===== config.mk =====
export PLATFORM = ihp-sg13g2
export DESIGN_NAME = alu_issue_flat
export DESIGN_NICKNAME = d
export VERILOG_FILES = /design/src/rtl/alu_issue_if.sv /design/src/rtl/alu_issue.sv /design/src/flat_wrapper.sv
export SDC_FILE = /design/constraint.sdc
export NUM_CORES = 1
export LEC_CHECK = 0
export BUFFER_PORTS_ARGS = -buffer_cell sg13g2_buf_2
export CORE_ASPECT_RATIO = 0.9
export CORE_UTILIZATION = 45
export CTS_CLUSTER_DIAMETER = 200
export DETAILED_ROUTE_END_ITERATION = 12
export PLACE_DENSITY = 0.81
export SYNTH_ARGS = -nofsm -noshare
export SYNTH_HDL_FRONTEND = slang
export SYNTH_SLANG_ARGS = --single-unit

===== constraint.sdc =====
create_clock -name clk -period 2.58 [get_ports clk]
set_input_delay 0.258 -clock clk [delete_from_list [all_inputs] [get_ports clk]]
set_output_delay 0.258 -clock clk [all_outputs]
set_load 0.01 [all_outputs]

===== src/rtl/alu_issue_if.sv =====
// ---------------------------------------------------------------------------
// alu_issue_if
//   Decode-to-issue handshake bundle for the alu_issue stage. The decode side
//   offers one instruction together with its register operands and PC+4; the
//   issue stage signals when it can take it.
//
//   Signals
//     in_valid  decode offers instr + operands
//     in_ready  issue stage accepts this cycle (in_valid & in_ready = accept)
//     instr     32-bit MIPS instruction word
//     rs_data   register rs value
//     rt_data   register rt value
//     pc_plus4  PC+4 of instr
//
//   Modports
//     master    decode side (drives the offer, observes in_ready)
//     slave     alu_issue side
// ---------------------------------------------------------------------------
interface alu_issue_if #(
    parameter int DATA_W = 32
);
    logic              in_valid;
    logic              in_ready;
    logic [31:0]       instr;
    logic [DATA_W-1:0] rs_data;
    logic [DATA_W-1:0] rt_data;
    logic [DATA_W-1:0] pc_plus4;

    modport master (
        output in_valid,
        output instr,
        output rs_data,
        output rt_data,
        output pc_plus4,
        input  in_ready
    );

    modport slave (
        input  in_valid,
        input  instr,
        input  rs_data,
        input  rt_data,
        input  pc_plus4,
        output in_ready
    );
endinterface


===== src/rtl/alu_issue.sv =====
// ---------------------------------------------------------------------------
// alu_issue
//   Issue/resolve stage in front of the ALU. Decodes a MIPS R2000 instruction
//   into ALU_ctrl/sel, registers the operands into the ALU, then captures the
//   ALU result/zero flag and emits exactly one of: writeback, branch decision,
//   illegal-instruction pulse or overflow trap.
//
//   Optional feature: define ALU_ISSUE_TRAP_EN to trap signed overflow of
//   add/sub/addi (ovf pulse, writeback suppressed). Without it ovf is always 0.
//
//   Ports
//     clk, reset          rising-edge clock, synchronous active-high reset
//     bus                 alu_issue_if.slave decode handshake + operands
//     op_1, data_2        registered rs/rt values to the ALU
//     sign_ext            registered sign/zero-extended imm16 to the ALU
//     sel                 ALU operand mux: 1 = immediate, 0 = data_2
//     ALU_ctrl            ALU operation code
//     res, zero           combinational ALU result and zero flag
//     wb_valid/reg/data   writeback pulse, destination, captured result
//     br_valid/taken/target  branch resolution pulse, condition, target
//     illegal             unsupported opcode/funct pulse
//     ovf                 signed overflow trap pulse
// ---------------------------------------------------------------------------
module alu_issue #(
    parameter int DATA_W     = 32,
    parameter int REG_ADDR_W = 5
) (
    input  logic                  clk,
    input  logic                  reset,
    alu_issue_if.slave            bus,
    output logic [DATA_W-1:0]     op_1,
    output logic [DATA_W-1:0]     data_2,
    output logic [DATA_W-1:0]     sign_ext,
    output logic                  sel,
    output logic [3:0]            ALU_ctrl,
    input  logic [DATA_W-1:0]     res,
    input  logic                  zero,
    output logic                  wb_valid,
    output logic [REG_ADDR_W-1:0] wb_reg,
    output logic [DATA_W-1:0]     wb_data,
    output logic                  br_valid,
    output logic                  br_taken,
    output logic [DATA_W-1:0]     br_target,
    output logic                  illegal,
    output logic                  ovf
);

    typedef enum logic [1:0] {S_IDLE, S_EXEC, S_RESP} state_t;
    typedef enum logic [1:0] {K_WB, K_BEQ, K_BNE, K_ILL} kind_t;
    typedef enum logic [1:0] {T_NONE, T_ADD, T_SUB} trap_t;

    state_t state, state_next;
    logic   accept;

    // Decode results (combinational from the offered instruction)
    logic [5:0]            opcode, funct;
    logic [15:0]           imm;
    logic [3:0]            dec_ctrl;
    logic                  dec_sel;
    logic                  dec_zext;
    logic [REG_ADDR_W-1:0] dec_dest;
    kind_t                 dec_kind;
    trap_t                 dec_trap;
    logic [DATA_W-1:0]     dec_imm;
    logic [DATA_W-1:0]     dec_tgt;

    // Per-instruction state carried from accept into EXEC
    logic [REG_ADDR_W-1:0] dest_p0;
    kind_t                 kind_p0;
    trap_t                 trap_p0;
    logic [DATA_W-1:0]     tgt_p0;
    logic                  trap_hit;

    // rs field is only needed by the register file, which already read it
    logic unused_rs_field;
    assign unused_rs_field = ^bus.instr[25:21];

    assign opcode = bus.instr[31:26];
    assign funct  = bus.instr[5:0];
    assign imm    = bus.instr[15:0];

    assign bus.in_ready = (state != S_EXEC);
    assign accept       = bus.in_valid && bus.in_ready;

    always_comb begin
        dec_ctrl = 4'b0000;
        dec_sel  = 1'b0;
        dec_zext = 1'b0;
        dec_dest = bus.instr[11 +: REG_ADDR_W];
        dec_kind = K_ILL;
        dec_trap = T_NONE;
        case (opcode)
            6'h00: begin
                dec_kind = K_WB;
                case (funct)
                    6'h20: begin dec_ctrl = 4'b0010; dec_trap = T_ADD; end
                    6'h21: dec_ctrl = 4'b0010;
                    6'h22: begin dec_ctrl = 4'b0110; dec_trap = T_SUB; end
                    6'h23: dec_ctrl = 4'b0110;
                    6'h24: dec_ctrl = 4'b0000;
                    6'h25: dec_ctrl = 4'b0001;
                    6'h27: dec_ctrl = 4'b1100;
                    6'h2A: dec_ctrl = 4'b0111;
                    default: dec_kind = K_ILL;
                endcase
            end
            6'h08, 6'h09, 6'h0A, 6'h0C, 6'h0D: begin
                dec_kind = K_WB;
                dec_sel  = 1'b1;
                dec_dest = bus.instr[16 +: REG_ADDR_W];
                case (opcode)
                    6'h08:   begin dec_ctrl = 4'b0010; dec_trap = T_ADD; end
                    6'h09:   dec_ctrl = 4'b0010;
                    6'h0A:   dec_ctrl = 4'b0111;
                    6'h0C:   begin dec_ctrl = 4'b0000; dec_zext = 1'b1; end
                    default: begin dec_ctrl = 4'b0001; dec_zext = 1'b1; end
                endcase
            end
            6'h04: begin dec_ctrl = 4'b0110; dec_kind = K_BEQ; end
            6'h05: begin dec_ctrl = 4'b0110; dec_kind = K_BNE; end
            default: ;
        endcase
    end

    assign dec_imm = dec_zext ? {{(DATA_W-16){1'b0}}, imm}
                              : {{(DATA_W-16){imm[15]}}, imm};
    // Word-offset branch: sign-extended imm16 shifted left by two, wraps mod 2^32
    assign dec_tgt = bus.pc_plus4 + {{(DATA_W-18){imm[15]}}, imm, 2'b00};

`ifdef ALU_ISSUE_TRAP_EN
    function automatic logic signed_ovf(input logic is_sub,
                                        input logic [DATA_W-1:0] a,
                                        input logic [DATA_W-1:0] b,
                                        input logic [DATA_W-1:0] r);
        logic sa, sb, sr;
        sa = a[DATA_W-1];
        sb = b[DATA_W-1];
        sr = r[DATA_W-1];
        if (is_sub) return (sa != sb) && (sr != sa);
        else        return (sa == sb) && (sr != sa);
    endfunction

    logic [DATA_W-1:0] alu_b;
    assign alu_b    = sel ? sign_ext : data_2;
    assign trap_hit = (trap_p0 != T_NONE) &&
                      signed_ovf(trap_p0 == T_SUB, op_1, alu_b, res);
`else
    logic unused_trap;
    assign unused_trap = ^trap_p0;
    assign trap_hit    = 1'b0;
`endif

    always_ff @(posedge clk) begin
        if (reset) state <= S_IDLE;
        else       state <= state_next;
    end

    always_comb begin
        state_next = state;
        case (state)
            S_IDLE:  if (accept) state_next = S_EXEC;
            S_EXEC:  state_next = S_RESP;
            S_RESP:  state_next = accept ? S_EXEC : S_IDLE;
            default: state_next = S_IDLE;
        endcase
    end

    // Stage p0: operands and decode captured on accept, held until the next accept
    always_ff @(posedge clk) begin
        if (reset) begin
            op_1     <= '0;
            data_2   <= '0;
            sign_ext <= '0;
            sel      <= 1'b0;
            ALU_ctrl <= 4'b0000;
            dest_p0  <= '0;
            kind_p0  <= K_ILL;
            trap_p0  <= T_NONE;
            tgt_p0   <= '0;
        end else if (accept) begin
            op_1     <= bus.rs_data;
            data_2   <= bus.rt_data;
            sign_ext <= dec_imm;
            sel      <= dec_sel;
            ALU_ctrl <= dec_ctrl;
            dest_p0  <= dec_dest;
            kind_p0  <= dec_kind;
            trap_p0  <= dec_trap;
            tgt_p0   <= dec_tgt;
        end
    end

    // Stage p1: ALU result sampled at the end of EXEC, visible during RESP
    always_ff @(posedge clk) begin
        if (reset) begin
            wb_valid  <= 1'b0;
            wb_reg    <= '0;
            wb_data   <= '0;
            br_valid  <= 1'b0;
            br_taken  <= 1'b0;
            br_target <= '0;
            illegal   <= 1'b0;
            ovf       <= 1'b0;
        end else begin
            wb_valid <= 1'b0;
            br_valid <= 1'b0;
            illegal  <= 1'b0;
            ovf      <= 1'b0;
            if (state == S_EXEC) begin
                case (kind_p0)
                    K_WB: begin
                        wb_data  <= res;
                        wb_reg   <= dest_p0;
                        // r0 is hardwired zero: never request a write to it
                        wb_valid <= (dest_p0 != '0) && !trap_hit;
                        ovf      <= trap_hit;
                    end
                    K_BEQ, K_BNE: begin
                        br_valid  <= 1'b1;
                        br_taken  <= (kind_p0 == K_BEQ) ? zero : !zero;
                        br_target <= tgt_p0;
                    end
                    default: illegal <= 1'b1;
                endcase
            end
        end
    end

endmodule


===== src/flat_wrapper.sv =====
// flat-port wrapper written by rule: the top's interface ports become plain ports
module alu_issue_flat 
#(
    parameter int DATA_W     = 32,
    parameter int REG_ADDR_W = 5
)
  (clk, reset, op_1, data_2, sign_ext, sel, ALU_ctrl, res, zero, wb_valid, wb_reg, wb_data, br_valid, br_taken, br_target, illegal, ovf, bus_in_valid, bus_instr, bus_rs_data, bus_rt_data, bus_pc_plus4, bus_in_ready);
  alu_issue_if #(.DATA_W(DATA_W)) bus_i ();
  input  logic clk;
  input  logic reset;
  output logic [DATA_W-1:0] op_1;
  output logic [DATA_W-1:0] data_2;
  output logic [DATA_W-1:0] sign_ext;
  output logic sel;
  output logic [3:0] ALU_ctrl;
  input  logic [DATA_W-1:0] res;
  input  logic zero;
  output logic wb_valid;
  output logic [REG_ADDR_W-1:0] wb_reg;
  output logic [DATA_W-1:0] wb_data;
  output logic br_valid;
  output logic br_taken;
  output logic [DATA_W-1:0] br_target;
  output logic illegal;
  output logic ovf;
  input wire logic [$bits(bus_i.in_valid)-1:0] bus_in_valid;
  input wire logic [$bits(bus_i.instr)-1:0] bus_instr;
  input wire logic [$bits(bus_i.rs_data)-1:0] bus_rs_data;
  input wire logic [$bits(bus_i.rt_data)-1:0] bus_rt_data;
  input wire logic [$bits(bus_i.pc_plus4)-1:0] bus_pc_plus4;
  output wire logic [$bits(bus_i.in_ready)-1:0] bus_in_ready;
  assign bus_i.in_valid = bus_in_valid;
  assign bus_i.instr = bus_instr;
  assign bus_i.rs_data = bus_rs_data;
  assign bus_i.rt_data = bus_rt_data;
  assign bus_i.pc_plus4 = bus_pc_plus4;
  assign bus_in_ready = bus_i.in_ready;
  alu_issue #(.DATA_W(DATA_W), .REG_ADDR_W(REG_ADDR_W)) u_core (.clk(clk), .reset(reset), .bus(bus_i), .op_1(op_1), .data_2(data_2), .sign_ext(sign_ext), .sel(sel), .ALU_ctrl(ALU_ctrl), .res(res), .zero(zero), .wb_valid(wb_valid), .wb_reg(wb_reg), .wb_data(wb_data), .br_valid(br_valid), .br_taken(br_taken), .br_target(br_target), .illegal(illegal), .ovf(ovf));
endmodule

==> impl_metrics.env, run 1 <==
export IMPL_r2r_start="u_core.state[1]"
export IMPL_first_global_vias=9739
export IMPL_reg2reg_depth=8
export IMPL_ys_seq_area_frac=0.529
export IMPL_yosysUniqueCellTypes=35
export IMPL_drt_iter0_drc=408
export IMPL_initial_core_util=0.459
export IMPL_vias=9622
export IMPL_multiInputGateArea_sq_mm=0.00763
export IMPL_fin_crit_ns=1.91
export IMPL_cp_arrival_ns=2.16
export IMPL_hpwl_um=36000
export IMPL_synth_area_leaders="dfrbpq_1, nand2_1, a21oi_1"
export IMPL_min_from="reset"
export IMPL_io_pin_count=340
export IMPL_dr_pass1_iters=4
export IMPL_numPortBuffers=333
export IMPL_routedWlPerCell_um=25.0
export IMPL_violations="max-fanout violations"
export IMPL_synth_top_area_frac=0.529
export IMPL_drive_gt1_frac=0.220
export IMPL_post_dp_cell_area_sq_mm=0.0228
export IMPL_netlist_top_cells_count="nand2_1, dfrbpq_1, a21oi_1"
export IMPL_syn_to_final_growth_pct=32.1
export IMPL_ys_flop_type="dfrbpq_1"
export IMPL_clock_latency_ns=0.38
export IMPL_grtUsageTotal=0.102
export IMPL_nets=1939
export IMPL_tapCellCount=0
export IMPL_tns_ns=0
export IMPL_powerDensity_mw_per_mm2=321
export IMPL_finalMaxSlewViolations=0
export IMPL_fin_crit_sh=0.740
export IMPL_whs_path_depth=2
export IMPL_routed_wl_um=44500
export IMPL_wl_metal3_um=20300
export IMPL_synth_area_sq_mm=0.0185
export IMPL_ctsHtreeMaxLevel=5
export IMPL_diodes=0
export IMPL_viasPerCell=5.40
export IMPL_antenna_found_initial=0
export IMPL_placementRows=50
export IMPL_synth_warnings=1
export IMPL_worstSetupPathType="in -> reg"
export IMPL_synth_area_leader_cell="dfrbpq_1"
export IMPL_worst_setup_path_end_kind="flop"
export IMPL_hold_class="in -> reg"
export IMPL_wl_metal4_um=843
export IMPL_grt_pass1_wl_um=66900
export IMPL_max_slew_margin=0.783
export IMPL_avgSynthCellArea_sq_um=15.4
export IMPL_hold_viol=0
export IMPL_regArea_sq_mm=0.00980
export IMPL_die_h_um=227
export IMPL_setup_viol=0
export IMPL_final_util=0.607
export IMPL_critPathRequiredTime_ns=2.83
export IMPL_fmax_mhz=524
export IMPL_die_width_um=249
export IMPL_gp_congestion=0.547
export IMPL_grt_setup_unrepaired="false"
export IMPL_cts_buffer_depth=3
export IMPL_overflow=0
export IMPL_worstMarginPinSlew_ns=0.545
export IMPL_core_sq_mm=0.0403
export IMPL_crit_start="bus_instr[1]"
export IMPL_cts_made_buffers=49
export IMPL_die_area_sq_mm=0.0566
export IMPL_antenna_left=0
export IMPL_synthCells=1204
export IMPL_status="finished, violations left"
export IMPL_cts_root_buffer="buf_8"
export IMPL_fillers=2158
export IMPL_synth_most_common_cell="nand2_1"
export IMPL_grt_start_max_net_pins=17
export IMPL_clk_pin_slew_worst_paths_ns=0.03
export IMPL_wl_metal2_um=23400
export IMPL_cts_sinks=200
export IMPL_fanout_violations=1
export IMPL_maxCapViolations=0
export IMPL_yosys_register_bits=200
export IMPL_worstPathMaxFanout=7
export IMPL_finClkSkew_ns=0.0172
export IMPL_ir_drop_mv=21.0
export IMPL_leakagePower_nw=1130
export IMPL_final_area_sq_mm=0.0244
export IMPL_drc=0
export IMPL_cts_tree="built"
export IMPL_crit_path_start_kind="input port"
area by class of cell:
class                      instances  area share
clock buffer                      49      0.0616
tie                              201      0.0597
inverter                          21     0.00468
timing repair buffer             442       0.159
clock inverter                     8     0.00178
multi-input combinational        860       0.312
sequential                       200       0.401
worst paths after layout:
check             slack (ns)                    to
hold / removal          0.04  u_core.br_target[27]
hold reg to reg         0.26       u_core.state[0]
setup / recovery        0.67     u_core.tgt_p0[24]
setup reg to reg        0.98      u_core.data_2[7]
timing repair:
item                                   4_1_cts  5_1_grt
hold buffers                                 0        7
gates resized for setup                      0        0
setup buffers                                0        0
endpoints found under the hold margin        0        7
per-stage QoR:
step / hold slack [ns] / worst slack, ns / total power [mW] / instances
2_1_floorplan: 0.236 / 0.880 / 4.78 / 1403
3_3_place_gp: 0.248 / 0.418 / 5.02 / 1717
3_5_place_dp: 0.263 / 0.362 / 5.04 / 1717
4_1_cts: 0.00272 / 0.730 / 7.86 / 1774
5_1_grt: 0.000707 / 0.531 / 8.09 / 1781
6_report: 0.0396 / 0.672 / 7.84 / 1781
routing by layer:
layer	GRT usage	share of wire
Metal5	0	0
Metal4	0	0.019
Metal3	0.165	0.46
Metal2	0.249	0.53
critical path, stage by stage:
cell and delay (ns):
buf_2 0.10, a22oi_1 0.11, o21ai_1 0.30, a21o_1 0.19, a221oi_1 0.11, o21ai_1 0.40
a21oi_1 0.25, a22oi_1 0.17, and4_1 0.19, or3_1 0.08
where the power goes:
group	internal (mW)	switching, mW
Sequential	4.34	0.0433
Combinational	0.256	0.374
Clock	1.85	0.966
Total	6.45	1.38
placed cells by master, fill, tap and decap left out, types with 8 or more instances in the layout:
cell and n:
nand2_1 357, tiehi 200, nand3_1 21, or2_1 10
and4_1 9, and2_1 16, buf_16 16, a21oi_1 186
nor4_1 8, xor2_1 8, inv_1 29, buf_2 338
nor3_1 31, nor2_1 67, xnor2_1 28, o21ai_1 38
buf_8 33, dfrbpq_1 200, buf_1 97, mux2_1 15
a221oi_1 10
kinds of logic after synthesis:
logic type / count (synthesis) / synth area share
flip-flops: 200 / 0.529
XOR/XNOR: 36 / 0.0282
AO/OA/AOI/OAI: 243 / 0.123
AND/OR/NAND/NOR: 566 / 0.246
buffers and inverters: 142 / 0.0573
multiplexers: 15 / 0.0147
other: 2 / 0.000784
No activity file was read; power rests on OpenSTA's default activity.
==> run 2: changes to the inputs <==
==> constraint.sdc (replaced) <==
create_clock -name clk -period 1.9 [get_ports clk]
set_input_delay 0.19 -clock clk [delete_from_list [all_inputs] [get_ports clk]]
set_output_delay 0.19 -clock clk [all_outputs]
set_load 0.01 [all_outputs]
==> run 2 against run 1 <==
Net effect: the flow still finishes with violations (max-fanout violations); routed wire length grew 14%; clock skew shrank 0.0080 ns; sequential power grew 36%; clock power grew 37%; setup slack lost 0.58 ns; non-clock buffer count grew 118; worst hold slack lost 0.014 ns; via count grew 9.2%; final area grew 7.2%; first-iteration DRC count grew 37%.
==> impl_metrics.env, run 2 (same netlist as run 1, synthesis figures left out) <==
export IMPL_status="finished, violations left"
export IMPL_violations="max-fanout violations"
export IMPL_diodes=0
export IMPL_fillers=2007
export IMPL_ctsHtreeMaxLevel=5
export IMPL_regArea_sq_mm=0.00980
export IMPL_gp_congestion=0.548
export IMPL_hold_class="in -> reg"
export IMPL_reg2reg_depth=8
export IMPL_die_width_um=249
export IMPL_grtUsageTotal=0.116
export IMPL_cts_root_buffer="buf_8"
export IMPL_p_int_mw=8.88
export IMPL_ir_drop_mv=13.0
export IMPL_placementRows=50
export IMPL_stdcell_count=1899
export IMPL_multiInputGateArea_sq_mm=0.00764
export IMPL_clk_pin_slew_worst_paths_ns=0.03
export IMPL_pwr_share_clk=0.356
export IMPL_swShare=0.180
export IMPL_routed_wl_um=50600
export IMPL_layout_common_cells="nand2_1, buf_2, dfrbpq_1, tiehi, a21oi_1"
export IMPL_nets=2057
export IMPL_powerDensity_mw_per_mm2=413
export IMPL_dp_cells=1737
export IMPL_worst_setup_path_end_kind="flop"
export IMPL_hpwl_um=36300
export IMPL_final_area_sq_mm=0.0262
export IMPL_leakagePower_nw=1060
export IMPL_drc=0
export IMPL_worstMarginPinSlew_ns=0.390
export IMPL_syn_to_final_growth_pct=41.6
export IMPL_netSwitchingPower_mw=1.95
export IMPL_cts_made_buffers=49
export IMPL_routedWlPerCell_um=26.7
export IMPL_post_dp_cell_area_sq_mm=0.0230
export IMPL_drive_gt1_frac=0.212
export IMPL_first_global_vias=10400
export IMPL_final_common_cell="nand2_1"
export IMPL_antenna_left=0
export IMPL_cp_arrival_ns=2.05
export IMPL_grt_pass1_wl_um=76400
export IMPL_p_seq_frac=0.550
export IMPL_finalMaxSlewViolations=0
export IMPL_crit_path_start_kind="input port"
export IMPL_max_slew_margin=0.844
export IMPL_maxCapViolations=0
export IMPL_cts_tree="built"
export IMPL_overflow=0
export IMPL_core_sq_mm=0.0403
export IMPL_fin_crit_sh=0.951
export IMPL_tapCellCount=0
export IMPL_die_h_um=227
export IMPL_fmax_mhz=553
export IMPL_worstSetupPathType="in -> reg"
export IMPL_dr_pass1_iters=5
export IMPL_vias=10500
export IMPL_critPathRequiredTime_ns=2.14
export IMPL_p_comb_frac=0.094
export IMPL_viasPerCell=5.54
export IMPL_io_pin_count=340
export IMPL_worstPathMaxFanout=5
export IMPL_setup_viol=0
export IMPL_fin_crit_ns=1.81
export IMPL_cts_sinks=200
export IMPL_fanout_violations=1
export IMPL_cts_buffer_depth=3
export IMPL_initial_core_util=0.459
export IMPL_numPortBuffers=333
export IMPL_die_area_sq_mm=0.0566
export IMPL_finClkSkew_ns=0.00918
export IMPL_antenna_found_initial=0
export IMPL_hold_viol=0
export IMPL_whs_path_depth=3
export IMPL_clock_latency_ns=0.38
export IMPL_drt_iter0_drc=558
export IMPL_grt_start_max_net_pins=17
==> run 2: path summary, 6_finish.rpt <==
| path | from | endpoint | slack, ns |
|---|---|---|---|
| worst min-delay path | bus_instr[6] | u_core.sign_ext[6] | 0.03 |
| worst min register to register | u_core.state[0] | u_core.state[0] | 0.27 |
| worst max-delay path | bus_instr[1] | u_core.tgt_p0[20] | 0.09 |
| worst max register to register | u_core.state[0] | u_core.op_1[22] | 0.43 |
==> run 2: power by group through the flow <==
stage / logic, mW / clock network, mW / registers, mW
finish: 1.02 / 3.85 / 5.96
global route: 1.12 / 4.07 / 5.97
CTS: 0.980 / 3.87 / 5.96
detailed placement: 0.847 / 0 / 6.01
global placement: 0.828 / 0 / 6.01
floorplan: 0.480 / 0 / 6.01
==> run 2: critical path: stages <==
cell and delay (ns):
dlygate4sd3_1 0.35, buf_2 0.09, a22oi_1 0.09, o21ai_1 0.19
buf_2 0.14, a21oi_2 0.07, a221oi_1 0.22, a221oi_1 0.18
nor2_2 0.16, mux2_1 0.20, xnor2_1 0.09, o21ai_1 0.08
==> run 2: cell type report <==
class / instances / share of cell area
Clock inverter: 8 / 0.00166
Multi-Input combinational cell: 860 / 0.292
Clock buffer: 49 / 0.0574
Sequential cell: 200 / 0.374
Inverter: 21 / 0.00436
Timing Repair Buffer: 560 / 0.215
Tie cell: 201 / 0.0557
==> run 2: stage by stage <==
stage | util | TNS [ns] | total power [mW] | hold WS [ns] | setup WS [ns]
final | 0.651 | 0 | 10.8 | 0.0256 | 0.0923
after detailed placement | 0.570 | 0 | 6.86 | 0.250 | 0.0667
after global routing | 0.651 | -0.000717 | 11.2 | 0.00422 | -0.000717
after global placement | 0.570 | 0 | 6.83 | 0.247 | 0.0674
after CTS | 0.650 | 0 | 10.8 | 0.00168 | 0.0813
after floorplan | - | 0 | 6.49 | 0.236 | 0.268
==> run 2: metal layers <==
metal	wire length (um)	global-route usage
Metal2	26700	0.298
Metal3	21500	0.177
Metal4	2270	0.00401
Metal5	85	0
==> run 2: repair_timing <==
item	in CTS	in global routing
resized for setup	0	3
endpoints found under the setup margin	0	6
hold buffers	101	0
setup buffers	0	4
hold endpoints to repair	104	0
==> run 3: changes to the inputs <==
--- a/config.mk
+++ b/config.mk
@@ -11,6 +11,7 @@
 export CTS_CLUSTER_DIAMETER = 200
 export DETAILED_ROUTE_END_ITERATION = 12
 export PLACE_DENSITY = 0.81
+export SETUP_SLACK_MARGIN = 0.15
 export SYNTH_ARGS = -nofsm -noshare
 export SYNTH_HDL_FRONTEND = slang
 export SYNTH_SLANG_ARGS = --single-unit
==> run 3 against run 2 <==
Net effect: the flow still finishes with violations (max-fanout violations); routed wire length shrank 0.18%; clock power about the same; sequential power about the same; flip-flop and latch count unchanged; via count shrank 0.56%; clock-buffer cell count did not move; utilization decreased by 0.099 points; critical endpoint is now u_core.tgt_p0[30]; largest cell class unchanged; largest power group unchanged.
==> impl_metrics.env, run 3 (same netlist as run 1, synthesis figures left out) <==
export IMPL_status="finished, violations left"
export IMPL_violations="max-fanout violations"
export IMPL_setup_viol=0
export IMPL_grt_pass1_wl_um=76400
export IMPL_critPathRequiredTime_ns=2.15
export IMPL_cts_setup_buffers=0
export IMPL_placementRows=50
export IMPL_finalMaxSlewViolations=0
export IMPL_vias=10500
export IMPL_first_global_vias=10400
export IMPL_syn_to_final_growth_pct=41.4
export IMPL_tns_ns=0
export IMPL_ir_drop_mv=12.9
export IMPL_viasPerCell=5.52
export IMPL_r2r_start="u_core.state[0]"
export IMPL_fin_crit_sh=0.834
export IMPL_reg2reg_depth=8
export IMPL_numPortBuffers=333
export IMPL_worst_setup_path_end_kind="flop"
export IMPL_final_common_cell="nand2_1"
export IMPL_cts_made_buffers=49
export IMPL_grt_start_max_net_pins=17
export IMPL_drt_iter0_drc=582
export IMPL_fanout_violations=1
export IMPL_cp_arrival_ns=1.83
export IMPL_max_slew_margin=0.844
export IMPL_drc=0
export IMPL_cts_root_buffer="buf_8"
export IMPL_initial_core_util=0.459
export IMPL_antenna_found_initial=0
export IMPL_crit_start="bus_instr[7]"
export IMPL_hold_ws_ns=0.0262
export IMPL_hold_class="in -> reg"
export IMPL_routedWlPerCell_um=26.7
export IMPL_antenna_left=0
export IMPL_worstPathMaxFanout=5
export IMPL_routed_wl_um=50600
export IMPL_tapCellCount=0
export IMPL_leakagePower_nw=1060
export IMPL_worstSetupPathType="in -> reg"
export IMPL_worstMarginPinSlew_ns=0.390
export IMPL_nets=2053
export IMPL_fmax_mhz=631
export IMPL_fin_crit_ns=1.58
export IMPL_grtUsageTotal=0.116
export IMPL_overflow=0
export IMPL_die_h_um=227
export IMPL_cts_buffer_depth=3
export IMPL_reg2reg_slack_ns=0.43
export IMPL_gp_congestion=0.548
export IMPL_die_width_um=249
export IMPL_ctsHtreeMaxLevel=5
export IMPL_diodes=0
export IMPL_powerDensity_mw_per_mm2=414
export IMPL_cts_tree="built"
export IMPL_drive_gt1_frac=0.211
export IMPL_hold_viol=0
export IMPL_maxCapViolations=0
export IMPL_io_pin_count=340
export IMPL_core_sq_mm=0.0403
export IMPL_dr_pass1_iters=5
export IMPL_cts_sinks=200
export IMPL_clk_pin_slew_worst_paths_ns=0.03
export IMPL_grt_setup_unrepaired="false"
export IMPL_min_from="bus_instr[6]"
export IMPL_clock_latency_ns=0.38
export IMPL_layout_common_cells="nand2_1, buf_2, dfrbpq_1, tiehi, a21oi_1"
export IMPL_hpwl_um=36300
export IMPL_whs_path_depth=3
export IMPL_finClkSkew_ns=0.00769
export IMPL_die_area_sq_mm=0.0566
export IMPL_crit_path_start_kind="input port"
export IMPL_final_util=0.650
run 3: cell types whose count changed in the layout (fill, tap and decap cells not counted):
cell / before / now
buf_2: 345 / 344
nand2_2: 1 / 0
nand2_1: 356 / 357
a21oi_2: 2 / 1
buf_1: 111 / 108
a21oi_1: 185 / 186
run 3: final timing paths:
kind	endpoint
min	u_core.sign_ext[6]
min reg2reg	u_core.state[0]
max reg2reg	u_core.op_1[22]
max	u_core.tgt_p0[30]
run 3: metrics by stage:
stage / instances / setup slack [ns] / power [mW] / area (sq um)
2_1_floorplan: 1403 / 0.268 / 6.49 / 19900
3_3_place_gp: 1737 / 0.0674 / 6.83 / 23000
3_5_place_dp: 1737 / 0.0667 / 6.86 / 23000
4_1_cts: 1895 / 0.347 / 10.8 / 26200
5_1_grt: 1895 / 0.216 / 11.1 / 26200
6_report: 1895 / 0.316 / 10.8 / 26200
run 3: cell type report:
class | count | area [sq um]
Sequential cell | 200 | 9800
Clock inverter | 8 | 43.5
Timing Repair Buffer | 556 | 5620
Inverter | 21 | 114
Clock buffer | 49 | 1500
Tie cell | 201 | 1460
Fill cell | 2014 | 14100
Multi-Input combinational cell | 860 | 7630
run 3: worst max-delay path, cell delays in order:
cell and delay, ns:
dlygate4sd3_1 0.36, buf_2 0.10, nand2_1 0.05, nand3_1 0.09
a21oi_1 0.11, a221oi_1 0.14, a221oi_1 0.26, nor2_2 0.14
or4_1 0.23, and3_1 0.09, o21ai_1 0.08
run 3: metal layers:
metal | vias to the layer above | routed length [um] | global-route usage
Metal1 | 5299 | - | -
Metal2 | 4796 | 26700 | 0.298
Metal3 | 339 | 21500 | 0.177
Metal4 | 18 | 2220 | 0.00401
Metal5 | - | 84 | 0
run 3: timing repair:
action / CTS / global route
hold endpoints to repair: 104 / 0
hold buffers: 101 / 0
resized for setup: 0 / 0
run 3: power breakdown:
group	total (mW)	switching (mW)	internal [mW]
Clock	3.85	1.34	2.51
Sequential	5.96	0.0637	5.90
Combinational	1.01	0.547	0.465
